Note: the PDK is modified. The flow below ran on ASAP7 with modified .lib files, in which the cells' delays, pin capacitances and power were randomly rescaled. The results are therefore not those of the original ASAP7. The other PDK files (.lef, .gds, wire RC) are unchanged.

**src/rtl/crossbar_stream.sv**
```systemverilog
// crossbar_stream: NIN-input, NOUT-output streaming crossbar with one
// registered stage per output and all-or-nothing multicast.
//
// Ports:
//   clk, rst_n          clock, asynchronous active-low reset
//   in_data/in_valid    NIN input streams, input i at [i*DW +: DW]
//   in_ready            per-input ready (combinational)
//   select              NOUT fields of SW bits; field j names the source of
//                       output j, codes >= NIN disable that output
//   out_data/out_valid  registered output streams, output j at [j*DW +: DW]
//   out_ready           per-output downstream ready
//   clr_err, err        sticky flag for select codes >= NIN other than all-ones
module crossbar_stream #(
   parameter int unsigned DW   = 8,
   parameter int unsigned NIN  = 3,
   parameter int unsigned NOUT = 3,
   parameter int unsigned SW   = 2
) (
   input  logic               clk,
   input  logic               rst_n,
   input  logic [NIN*DW-1:0]  in_data,
   input  logic [NIN-1:0]     in_valid,
   output logic [NIN-1:0]     in_ready,
   input  logic [NOUT*SW-1:0] select,
   output logic [NOUT*DW-1:0] out_data,
   output logic [NOUT-1:0]    out_valid,
   input  logic [NOUT-1:0]    out_ready,
   input  logic               clr_err,
   output logic               err
);

   localparam logic [SW-1:0] NIN_C = SW'(NIN);
   localparam logic [SW-1:0] DIS_C = '1;

   logic [SW-1:0]      sel [NOUT];
   logic [NOUT-1:0]    en;
   logic [NOUT-1:0]    space;
   logic [NIN-1:0]     any_sel;
   logic [NIN-1:0]     blocked;
   logic [NIN-1:0]     fire;
   logic               err_set;

   logic [NOUT*DW-1:0] out_data_q,  out_data_d;
   logic [NOUT-1:0]    out_valid_q, out_valid_d;
   logic               err_q,       err_d;

   always_comb begin
      for (int unsigned j = 0; j < NOUT; j++) begin
         sel[j]   = select[j*SW +: SW];
         en[j]    = (sel[j] < NIN_C);
         space[j] = !out_valid_q[j] || out_ready[j];
      end
   end

   // An input is ready only if it has at least one enabled consumer and none
   // of its consumers is stalled, so a multicast beat lands everywhere at once.
   always_comb begin
      any_sel = '0;
      blocked = '0;
      for (int unsigned i = 0; i < NIN; i++) begin
         for (int unsigned j = 0; j < NOUT; j++) begin
            if (en[j] && (sel[j] == SW'(i))) begin
               any_sel[i] = 1'b1;
               if (!space[j]) blocked[i] = 1'b1;
            end
         end
      end
      in_ready = any_sel & ~blocked;
      fire     = in_valid & in_ready;
   end

   always_comb begin
      out_data_d  = out_data_q;
      out_valid_d = out_valid_q;
      err_set     = 1'b0;
      for (int unsigned j = 0; j < NOUT; j++) begin
         if (out_ready[j]) out_valid_d[j] = 1'b0;
         for (int unsigned i = 0; i < NIN; i++) begin
            if (en[j] && (sel[j] == SW'(i)) && fire[i]) begin
               out_valid_d[j]           = 1'b1;
               out_data_d[j*DW +: DW]   = in_data[i*DW +: DW];
            end
         end
         if (!en[j] && (sel[j] != DIS_C)) err_set = 1'b1;
      end
      if (err_set)      err_d = 1'b1;
      else if (clr_err) err_d = 1'b0;
      else              err_d = err_q;
   end

   always_ff @(posedge clk or negedge rst_n) begin
      if (!rst_n) begin
         out_data_q  <= '0;
         out_valid_q <= '0;
         err_q       <= 1'b0;
      end else begin
         out_data_q  <= out_data_d;
         out_valid_q <= out_valid_d;
         err_q       <= err_d;
      end
   end

   assign out_data  = out_data_q;
   assign out_valid = out_valid_q;
   assign err       = err_q;

endmodule

```
**config.mk**
```make
export PLATFORM = asap7
export DESIGN_NAME = crossbar_stream
export DESIGN_NICKNAME = d
export VERILOG_FILES = /design/src/rtl/crossbar_stream.sv
export SDC_FILE = /design/constraint.sdc
export NUM_CORES = 1
export LEC_CHECK = 0
export ABC_AREA = 1
export BC_NLDM_LIB_FILES = /design/modified/asap7sc7p5t_AO_RVT_FF_nldm_211120.lib /design/modified/asap7sc7p5t_INVBUF_RVT_FF_nldm_220122.lib /design/modified/asap7sc7p5t_OA_RVT_FF_nldm_211120.lib /design/modified/asap7sc7p5t_SIMPLE_RVT_FF_nldm_211120.lib /design/modified/asap7sc7p5t_SEQ_RVT_FF_nldm_220123.lib
export BUFFER_PORTS_ARGS = -buffer_cell BUFx2_ASAP7_75t_R
export CAP_MARGIN = 10
export CORE_MARGIN = 2
export CORE_UTILIZATION = 45
export CORNER = BC
export CTS_CLUSTER_SIZE = 40
export DETAILED_ROUTE_END_ITERATION = 10
export PLACE_DENSITY = 0.72
export RECOVER_POWER = 50
export REMOVE_ABC_BUFFERS = 1
export SETUP_SLACK_MARGIN = 50.0
export SYNTH_ARGS = -nofsm -noshare
export SYNTH_HDL_FRONTEND = slang
export SYNTH_SLANG_ARGS = --single-unit
```
**constraint.sdc**
```tcl
# times in ps, capacitances in fF
create_clock -name clk -period 140 [get_ports clk]
set_clock_uncertainty 5 [all_clocks]
set_input_delay 28 -clock clk [delete_from_list [all_inputs] [get_ports clk]]
set_output_delay 28 -clock clk [all_outputs]
set_load 5 [all_outputs]
```
**asap7_excerpts/config.mk**
```make
# Excerpt of asap7/config.mk
# The design's config.mk overrides what is set with ?=.
export DONT_USE_CELLS          = *x1p*_ASAP7* *xp*_ASAP7*
export DONT_USE_CELLS          += SDF* ICG*
export IO_PLACER_H             ?= M4
export IO_PLACER_V             ?= M5
export PLACE_DENSITY ?= 0.60
export MIN_ROUTING_LAYER       ?= M2
export MIN_CLK_ROUTING_LAYER   ?= M4
export MAX_ROUTING_LAYER       ?= M7
```
**asap7_excerpts/tech.lef**
```lef
# Excerpt of asap7/lef/asap7_tech_1x_201209.lef
LAYER M2
  TYPE ROUTING ;
  DIRECTION HORIZONTAL ;
  WIDTH 0.018 ;
  PITCH 0.045 0.036 ;
END M2
LAYER M3
  TYPE ROUTING ;
  DIRECTION VERTICAL ;
  PITCH 0.036 ;
  WIDTH 0.018 ;
END M3
LAYER M4
  TYPE ROUTING ;
  DIRECTION HORIZONTAL ;
  PITCH 0.048 ;
  WIDTH 0.024 ;
END M4
LAYER M5
  TYPE ROUTING ;
  DIRECTION VERTICAL ;
  PITCH 0.048 ;
  WIDTH 0.024 ;
END M5
LAYER M6
  TYPE ROUTING ;
  DIRECTION HORIZONTAL ;
  PITCH 0.064 ;
  WIDTH 0.032 ;
END M6
LAYER M7
  TYPE ROUTING ;
  DIRECTION VERTICAL ;
  PITCH 0.064 ;
  WIDTH 0.032 ;
  TYPE ROUTING ;
  DIRECTION VERTICAL ;
END M7
# Excerpt of asap7/lef/asap7sc7p5t_28_R_1x_220121a.lef
SITE asap7sc7p5t
  CLASS CORE ;
  SIZE 0.054 BY 0.270 ;
END asap7sc7p5t
```
**asap7_excerpts/setRC.tcl**
```tcl
# Excerpt of asap7/setRC.tcl
# Resistance in kohm and capacitance in fF, per um of wire. Final timing uses extracted values instead.
set_layer_rc -layer M2 -resistance 4.62311E-02 -capacitance 1.84542E-01
set_layer_rc -layer M3 -resistance 3.63251E-02 -capacitance 1.53955E-01
set_layer_rc -layer M4 -resistance 2.03083E-02 -capacitance 1.89434E-01
set_layer_rc -layer M5 -resistance 1.93005E-02 -capacitance 1.71593E-01
set_layer_rc -layer M6 -resistance 1.18619E-02 -capacitance 1.76146E-01
set_layer_rc -layer M7 -resistance 1.25311E-02 -capacitance 1.47030E-01
set_wire_rc -signal -resistance 3.23151E-02 -capacitance 1.73323E-01
set_wire_rc -clock -resistance 5.13971E-02 -capacitance 1.44549E-01
```
**asap7_excerpts/modified/cells.lib**
```liberty
/* modified .lib (not the original values) */
/* An excerpt, not the whole library; the values are the modified ones that the flow read. Cells:
   for some kinds of gate, the type with the most total area after synthesis. Some cells of the
   worst setup path after layout are included. Some of that path's arcs have their delay table, with
   only the index points near the path's slews and loads. Further tables are examples, with their
   first few index points only. All files have the units and conditions of the first. Other cells,
   attributes and tables are omitted. */
/* /design/modified/asap7sc7p5t_INVBUF_RVT_FF_nldm_220122.lib (modified) */
library (asap7sc7p5t_INVBUF_RVT_FF_nldm_211120) {
  delay_model : table_lookup;
  capacitive_load_unit (1,ff);
  leakage_power_unit : "1pW";
  time_unit : "1ps";
  voltage_unit : "1V";
  nom_voltage : 0.77;
  lu_table_template (delay_template_7x7_x1) {
    variable_1 : input_net_transition;
    variable_2 : total_output_net_capacitance;
  }
  power_lut_template (power_template_7x7_x1) {
    variable_1 : input_transition_time;
    variable_2 : total_output_net_capacitance;
  }
  cell (BUFx3_ASAP7_75t_R) {
    area : 0.08748;
    pin (Y) {
      direction : output;
      function : "A";
      timing () {
        related_pin : "A";
        timing_sense : positive_unate;
        timing_type : combinational;
        cell_fall (delay_template_7x7_x1) {
          index_1 ("5, 10");
          index_2 ("1.44, 2.88");
          values ( \
            "11.4448, 12.9586", \
            "12.9618, 14.4768" \
          );
        }
      }
    }
    pin (A) {
      direction : input;
      capacitance : 0.755929;
      rise_capacitance : 0.755769;
      fall_capacitance : 0.755929;
    }
  }
  cell (BUFx6f_ASAP7_75t_R) {
    area : 0.1458;
    leakage_power () {
      value : 268.758;
    }
    pin (Y) {
      direction : output;
      function : "A";
      timing () {
        related_pin : "A";
        timing_sense : positive_unate;
        timing_type : combinational;
        cell_rise (delay_template_7x7_x1) {
          index_1 ("5, 10");
          index_2 ("2.88, 5.76, 11.52");
          values ( \
            "10.5088, 12.1056, 14.8669", \
            "11.9899, 13.5786, 16.3159" \
          );
        }
      }
    }
    pin (A) {
      direction : input;
      capacitance : 1.45314;
      rise_capacitance : 1.45314;
      fall_capacitance : 1.44929;
    }
  }
  cell (INVx1_ASAP7_75t_R) {
    area : 0.04374;
    leakage_power () {
      value : 57.7307;
    }
    pin (Y) {
      direction : output;
      function : "!A";
      timing () {
        related_pin : "A";
        timing_sense : negative_unate;
        timing_type : combinational;
        cell_rise (delay_template_7x7_x1) {
          index_1 ("5, 10");
          index_2 ("0.72, 1.44, 2.88, 5.76");
          values ( \
            "3.65512, 5.04493, 7.76641, 13.1341", \
            "4.69528, 6.22841, 8.93762, 14.3333" \
          );
        }
      }
      internal_power () {
        related_pin : "A";
        rise_power (power_template_7x7_x1) {
          index_1 ("5, 10");
          index_2 ("0.72, 1.44");
          values ( \
            "0.10928, 0.112548", \
            "0.105218, 0.107185" \
          );
        }
      }
    }
    pin (A) {
      direction : input;
      capacitance : 0.868319;
      rise_capacitance : 0.868271;
      fall_capacitance : 0.868319;
    }
  }
}
/* /design/modified/asap7sc7p5t_OA_RVT_FF_nldm_211120.lib (modified) */
library (asap7sc7p5t_OA_RVT_FF_nldm_211120) {
  lu_table_template (delay_template_7x7_x1) {
    variable_1 : input_net_transition;
    variable_2 : total_output_net_capacitance;
  }
  power_lut_template (power_template_7x7_x1) {
    variable_1 : input_transition_time;
    variable_2 : total_output_net_capacitance;
  }
  cell (OAI21x1_ASAP7_75t_R) {
    area : 0.11664;
    leakage_power () {
      value : 126.373;
    }
    pin (Y) {
      direction : output;
      function : "(!A1 * !A2) + (!B)";
      timing () {
        related_pin : "A1";
        timing_sense : negative_unate;
        timing_type : combinational;
        cell_rise (delay_template_7x7_x1) {
          index_1 ("5, 10, 20");
          index_2 ("0.72, 1.44, 2.88");
          values ( \
            "5.03191, 6.29643, 8.74302", \
            "6.02548, 7.27016, 9.72424", \
            "7.68365, 9.22317, 11.852" \
          );
        }
      }
      internal_power () {
        related_pin : "B";
        when : "(!A1 * A2)";
        rise_power (power_template_7x7_x1) {
          index_1 ("5, 10");
          index_2 ("0.72, 1.44, 2.88");
          values ( \
            "0.434881, 0.44329, 0.454985", \
            "0.424807, 0.429881, 0.440602" \
          );
        }
      }
    }
    pin (A1) {
      direction : input;
      capacitance : 1.37552;
      rise_capacitance : 1.37552;
      fall_capacitance : 1.35966;
    }
    pin (A2) {
      direction : input;
      capacitance : 1.1976;
      rise_capacitance : 1.19615;
      fall_capacitance : 1.1976;
    }
    pin (B) {
      direction : input;
      capacitance : 1.53057;
      rise_capacitance : 1.52988;
      fall_capacitance : 1.53057;
    }
  }
}
/* /design/modified/asap7sc7p5t_SIMPLE_RVT_FF_nldm_211120.lib (modified) */
library (asap7sc7p5t_SIMPLE_RVT_FF_nldm_250407) {
  lu_table_template (delay_template_7x7) {
    variable_1 : input_net_transition;
    variable_2 : total_output_net_capacitance;
  }
  cell (NAND2x1_ASAP7_75t_R) {
    area : 0.08748;
    cell_leakage_power : 83.9762;
    leakage_power () {
      value : 83.9762;
    }
    pin (Y) {
      direction : output;
      function : "(!A) + (!B)";
      timing () {
        related_pin : "A";
        timing_sense : negative_unate;
        timing_type : combinational;
        cell_rise (delay_template_7x7) {
          index_1 ("5, 10");
          index_2 ("0.72, 1.44, 2.88");
          values ( \
            "6.2815, 7.90333, 11.0559", \
            "7.60912, 9.24064, 12.4147" \
          );
        }
      }
    }
    pin (A) {
      direction : input;
      capacitance : 1.31636;
      rise_capacitance : 1.31636;
      fall_capacitance : 1.27528;
    }
    pin (B) {
      direction : input;
      capacitance : 1.31827;
      rise_capacitance : 1.31631;
      fall_capacitance : 1.31827;
    }
  }
  cell (NOR2x1_ASAP7_75t_R) {
    area : 0.08748;
    cell_leakage_power : 83.4887;
    leakage_power () {
      value : 83.4887;
    }
    pin (Y) {
      direction : output;
      function : "(!A * !B)";
    }
    pin (A) {
      direction : input;
      capacitance : 1.11123;
      rise_capacitance : 1.07381;
      fall_capacitance : 1.11123;
    }
    pin (B) {
      direction : input;
      capacitance : 1.12627;
      rise_capacitance : 1.12627;
      fall_capacitance : 1.12427;
    }
  }
  cell (NOR2x2_ASAP7_75t_R) {
    area : 0.1458;
    pin (Y) {
      direction : output;
      function : "(!A * !B)";
      timing () {
        related_pin : "A";
        timing_sense : negative_unate;
        timing_type : combinational;
        cell_fall (delay_template_7x7) {
          index_1 ("5, 10");
          index_2 ("1.44, 2.88, 5.76");
          values ( \
            "6.51668, 8.20818, 11.4629", \
            "7.93986, 9.64863, 12.9223" \
          );
        }
      }
    }
    pin (A) {
      direction : input;
      capacitance : 2.15048;
      rise_capacitance : 2.07956;
      fall_capacitance : 2.15048;
    }
    pin (B) {
      direction : input;
      capacitance : 2.27111;
      rise_capacitance : 2.27111;
      fall_capacitance : 2.26681;
    }
  }
  cell (OR2x2_ASAP7_75t_R) {
    area : 0.08748;
    pin (Y) {
      direction : output;
      function : "(A) + (B)";
      timing () {
        related_pin : "B";
        timing_sense : positive_unate;
        timing_type : combinational;
        cell_rise (delay_template_7x7) {
          index_1 ("10, 20");
          index_2 ("1.44, 2.88, 5.76");
          values ( \
            "9.0258, 10.4332, 12.9205", \
            "10.6916, 12.0973, 14.5859" \
          );
        }
      }
    }
    pin (A) {
      direction : input;
      capacitance : 0.688943;
      rise_capacitance : 0.673813;
      fall_capacitance : 0.688943;
    }
    pin (B) {
      direction : input;
      capacitance : 0.68645;
      rise_capacitance : 0.68645;
      fall_capacitance : 0.685765;
    }
  }
  cell (OR3x1_ASAP7_75t_R) {
    area : 0.08748;
    pin (Y) {
      direction : output;
      function : "(A) + (B) + (C)";
      timing () {
        related_pin : "A";
        timing_sense : positive_unate;
        timing_type : combinational;
        cell_fall (delay_template_7x7) {
          index_1 ("5, 10, 20");
          index_2 ("0.72, 1.44");
          values ( \
            "10.7995, 12.3381", \
            "11.5384, 13.0712", \
            "13.2474, 14.779" \
          );
        }
      }
    }
    pin (A) {
      direction : input;
      capacitance : 0.784434;
      rise_capacitance : 0.784434;
      fall_capacitance : 0.78296;
    }
    pin (B) {
      direction : input;
      capacitance : 0.735824;
      rise_capacitance : 0.721752;
      fall_capacitance : 0.735824;
    }
    pin (C) {
      direction : input;
      capacitance : 0.775522;
      rise_capacitance : 0.759796;
      fall_capacitance : 0.775522;
    }
  }
  cell (OR4x1_ASAP7_75t_R) {
    area : 0.10206;
    cell_leakage_power : 109.947;
    leakage_power () {
      value : 109.947;
    }
    pin (Y) {
      direction : output;
      function : "(A) + (B) + (C) + (D)";
    }
    pin (A) {
      direction : input;
      capacitance : 0.788316;
      rise_capacitance : 0.788316;
      fall_capacitance : 0.786456;
    }
    pin (B) {
      direction : input;
      capacitance : 0.736374;
      rise_capacitance : 0.722573;
      fall_capacitance : 0.736374;
    }
    pin (C) {
      direction : input;
      capacitance : 0.734801;
      rise_capacitance : 0.719599;
      fall_capacitance : 0.734801;
    }
    pin (D) {
      direction : input;
      capacitance : 0.756532;
      rise_capacitance : 0.740004;
      fall_capacitance : 0.756532;
    }
  }
  cell (TIEHIx1_ASAP7_75t_R) {
    area : 0.04374;
    cell_leakage_power : 1.06376;
    leakage_power () {
      value : 1.06376;
    }
    pin (H) {
      direction : output;
      function : "1";
    }
  }
}
/* /design/modified/asap7sc7p5t_SEQ_RVT_FF_nldm_220123.lib (modified) */
library (asap7sc7p5t_SEQ_RVT_FF_nldm_220123) {
  lu_table_template (delay_template_7x7) {
    variable_1 : input_net_transition;
    variable_2 : total_output_net_capacitance;
  }
  power_lut_template (passive_power_template_7x1) {
    variable_1 : input_transition_time;
  }
  cell (DFFASRHQNx1_ASAP7_75t_R) {
    area : 0.37908;
    leakage_power () {
      value : 268.846;
    }
    pin (QN) {
      direction : output;
      function : "IQN";
      timing () {
        related_pin : "CLK";
        timing_sense : non_unate;
        timing_type : rising_edge;
        cell_rise (delay_template_7x7) {
          index_1 ("20, 40");
          index_2 ("1.44, 2.88, 5.76");
          values ( \
            "24.5901, 27.7976, 33.1211", \
            "26.7497, 29.9582, 35.2812" \
          );
        }
      }
    }
    pin (CLK) {
      direction : input;
      capacitance : 0.452837;
      rise_capacitance : 0.452837;
      fall_capacitance : 0.452662;
      internal_power () {
        when : "(!D * !RESETN * !SETN * !QN)";
        rise_power (passive_power_template_7x1) {
          index_1 ("5, 10, 20");
          values ( \
            "0.204045, 0.201093, 0.198233" \
          );
        }
      }
    }
    pin (D) {
      direction : input;
      capacitance : 0.561086;
      rise_capacitance : 0.561086;
      fall_capacitance : 0.55846;
    }
    pin (RESETN) {
      direction : input;
      capacitance : 0.722618;
      rise_capacitance : 0.722618;
      fall_capacitance : 0.720273;
    }
    pin (SETN) {
      direction : input;
      capacitance : 1.04801;
      rise_capacitance : 1.0459;
      fall_capacitance : 1.04801;
    }
    ff (IQN,IQNN) {
      clear : "!SETN";
      clocked_on : "CLK";
      next_state : "!D";
      preset : "!RESETN";
    }
  }
}
```
The following results are with the modified .lib, not the original.
# Use of the excerpt's cells after synthesis
synth_cells_by_type:
  columns: ["lib_cell", "n", "area_um2"]
  rows:
  - ["OAI21x1", 96, 11.197]
  - ["DFFASRHQNx1", 27, 10.235]
  - ["INVx1", 73, 3.193]
  - ["OR4x1", 31, 3.164]
  - ["NOR2x1", 35, 3.062]
  - ["NAND2x1", 28, 2.449]
  - ["NOR2x2", 11, 1.604]
  - ["BUFx6f", 10, 1.458]
  - ["OR2x2", 7, 0.612]
  - ["BUFx3", 2, 0.175]
  - ["OR3x1", 1, 0.087]
  - ["TIEHIx1", 1, 0.044]
  - ["other types (9)", 33, 3.470]
  - ["total", 355, 40.751]

# Cell delays on the worst setup path of the routed design
# Extracted parasitics: loads include the wires, and delays are computed at the effective capacitance, not at the whole load.
layout_path_start:
  path_type: "reg-to-output"
  launch_clock_arrival_ps: 36.9
layout_path_arcs:
  columns: ["lib_cell", "pins", "edges", "input_wire_delay_ps", "input_transition_ps", "load_cap_fF", "arc_delay_ps", "out_arrival_ps"]
  rows:
  - ["DFFASRHQNx1", "CLK -> QN", "rise -> rise", 0.0, 33.1, 1.78, 26.7, 63.6]
  - ["OR2x2", "B -> Y", "rise -> rise", 0.2, 11.5, 3.71, 11.3, 75.1]
  - ["BUFx6f", "A -> Y", "rise -> rise", 0.4, 8.9, 2.12, 11.2, 86.7]
  - ["NOR2x2", "A -> Y", "rise -> fall", 0.2, 5.1, 1.69, 6.8, 93.6]
  - ["BUFx3", "A -> Y", "fall -> fall", 0.2, 9.4, 0.87, 12.2, 106.0]
  - ["OR3x1", "A -> Y", "fall -> fall", 0.1, 4.6, 1.04, 11.4, 117.4]
  - ["INVx1", "A -> Y", "fall -> rise", 0.1, 6.1, 1.71, 5.7, 123.2]
  - ["BUFx6f", "A -> Y", "rise -> rise", 0.2, 8.9, 5.33, 12.7, 136.2]
layout_path_end:
  t_arrival_ps: 136.8
  required_time_ps: 107.0
  path_slack_ps: -29.8

The following results are with the modified .lib, not the original.
==> impl_metrics.py <==
metrics = {
    "yosys": {
        "synth.distinct_cells": 21,
        "synth.largest_area_cell": "OAI21x1",
        "syn_inst": 355,
        "syn_area_um2": 40.8,
        "synthTopCellsByArea": "OAI21x1 27%, DFFASRHQNx1 25%, INVx1 7.8%",
        "synth_top_area_share": 0.275,
        "synth-seq-area-share": 0.251,
        "syn_avg_cell_area_um2": 0.115,
        "ys_ff_latch": 27,
        "yosysWarnings": 1,
    },
    "place": {
        "dp_slack_ps": -36.7,
        "place_area_um2": 50.7,
        "place.gp.congestion": 0.611,
        "hpwlAfterDp_um": 841,
        "io_buffers": 67,
        "post-place-cells": 537,
    },
    "timing": {
        "setup_viol": 28,
        "max_slew_margin": 0.750,
        "worst_pin_slew_ps": 80.1,
        "min_period_over_period": 1.21,
        "setup_ws_ps": -29.8,
        "fin_crit_ps": 170,
        "fmax_ghz": 5.89,
        "hold_viol": 0,
        "rsz0062_at_grt": "yes",
        "final_max_slew_viol_count": 0,
        "hold_ws_ps": 4.16,
    },
    "finish": {
        "fin_nets": 533,
        "finalNonFillerCells": 561,
        "drive_above_1_share": 0.363,
        "fill_cells": 514,
        "layout_common_cells": "96 x OAI21x1, 73 x INVx1, 71 x BUFx3, 41 x BUFx2, 30 x NOR2x1",
        "design_area_um2": 54.2,
        "multi_input_area_um2": 24.7,
        "syn_to_final_growth_pct": 33.1,
        "layout_commonest_cell": "OAI21x1",
        "regArea_um2": 10.2,
        "diodes": 0,
    },
    "critical_path": {
        "worstSetupEndpointType": "output port",
        "reg2reg_setup_slack_ps": -20,
        "path_max_fanout": 2,
        "reg2reg_from": "out_valid[1]",
        "r2r_cells": 10,
        "cp-start-kind": "flip-flop",
        "worstSetupPathType": "flip-flop to output port",
        "arrival_ps": 137,
        "crit_required_ps": 107,
        "r2r-end": "out_data[9]",
    },
    "die": {
        "ios": 70,
        "rows": 34,
        "start_util": 0.470,
        "die_height_um": 13.5,
        "fp.dieW_um": 13.5,
        "die_area_um2": 183,
        "core_area_um2": 86.8,
    },
    "detailed_routing": {
        "drt-initial-drc-count": 61,
        "drc_errors": 0,
        "final_antenna_net_count": 0,
        "drt_pass1_iterations": 4,
        "via_count": 3498,
        "wl_per_cell_um": 1.80,
        "wl_um": 1010,
        "viasPerCell": 6.24,
    },
    "run": {
        "drv_cap": 0,
    },
    "worst_hold_path": {
        "whs_path_depth": 3,
        "hp-start": "out_ready[0]",
        "hold_path_class": "primary input to flip-flop",
        "hold_end": "out_valid[0]",
    },
    "clock_network": {
        "cts_root_buffer": "BUFx2",
        "cts_buffers": 3,
        "hold_buffers": 0,
        "cts_max_level": 1,
        "cts.sinks": 27,
        "clk_pin_slew_ps": 33,
        "cts_tree": "built",
        "clk_latency_ps": 36,
        "clock_path_buffers": 2,
    },
    "global_route": {
        "grtUsageTotal": 0.0678,
        "grt_pass1_wl_um": 1630,
        "grt-ovfl-total": 0,
        "grt_pass1_vias": 3369,
        "grt_max_degree": 28,
    },
    "power": {
        "p_per_area_mw_per_mm2": 23600,
        "leakage_nw": 43.7,
        "peakVddDrop_mv": 6.52,
        "power.total_mw": 1.28,
    },
    "status": {
        "status": "complete, but fails checks",
        "violations": "setup timing",
    },
}
==> state kept, by name (all words and copies together), names as in the netlist <==
name and flops:
out_valid 3, out_data 24
==> report_power, final <==
part           internal [mW]  switching [mW]  total [mW]
clock network         0.0359          0.0868       0.123
logic                  0.368           0.509       0.877
registers              0.225          0.0576       0.283
total                  0.629           0.654        1.28
==> what timing repair did <==
action,in CTS,in global routing
setup buffers,16,3
endpoints found under the setup margin,57,57
pin swaps,14,2
gates resized for setup,52,4
cloned,1,0
==> metrics by stage <==
stage / TNS, ps / util
2_1_floorplan: -2412 / -
3_3_place_gp: -873 / 0.585
3_5_place_dp: -925 / 0.585
4_1_cts: -174 / 0.620
5_1_grt: -576 / 0.625
6_report: -496 / 0.625
==> per-layer routing <==
metal  up-vias  global-route usage  part of all wire  wire length (um)
M1        1389                   -                 -                 -
M2        1850               0.145              0.35               350
M3         215               0.139              0.49               497
M4          42              0.0256              0.12               118
M5           2              0.0201             0.043                43
M6           0                   0                 0                 0
M7           -                   0                 0                 0
==> cells in the mapped netlist, drive strengths merged <==
master / count
BUF: 22
DFFASRHQN: 27
INV: 80
NAND2: 32
NOR2: 46
OAI21: 96
OAI22: 9
OR2: 7
OR3: 1
OR4: 33
TIEHI: 1
TIELO: 1
==> worst max-delay path by stage <==
stage	from	slack (ps)	end
finish	out_valid[1]	-30	in_ready[0]
global route	out_valid[1]	-33	in_ready[0]
CTS	out_valid[1]	-30	in_ready[0]
detailed placement	select[2]	-37	out_data[2]
global placement	select[2]	-34	out_data[2]
floorplan	select[1]	-100	out_valid[2]
==> critical path, cell delays in order, from the launching register on <==
cell,delay [ps]
DFFASRHQNx1,27
OR2x2,11
BUFx6f,11
NOR2x2,7
BUFx3,12
OR3x1,11
INVx1,6
BUFx6f,13
==> final cells by class <==
class                   count  area share
repair buffers            130       0.223
tie cells                  28      0.0226
well taps                  68      0.0366
multi-input cells         224       0.456
inverters                  80      0.0678
clock buffers               4     0.00538
flip-flops and latches     27       0.189
==> cell families (layout without fill, tap and decap cells) <==
family,after synthesis,after routing,share of synthesized area
simple gates,119,119,0.289
compound gates,105,105,0.307
buf+inv,102,214,0.150
flops,27,27,0.251
other cells,2,28,0.00215
No activity file was read; power rests on OpenSTA's default activity.
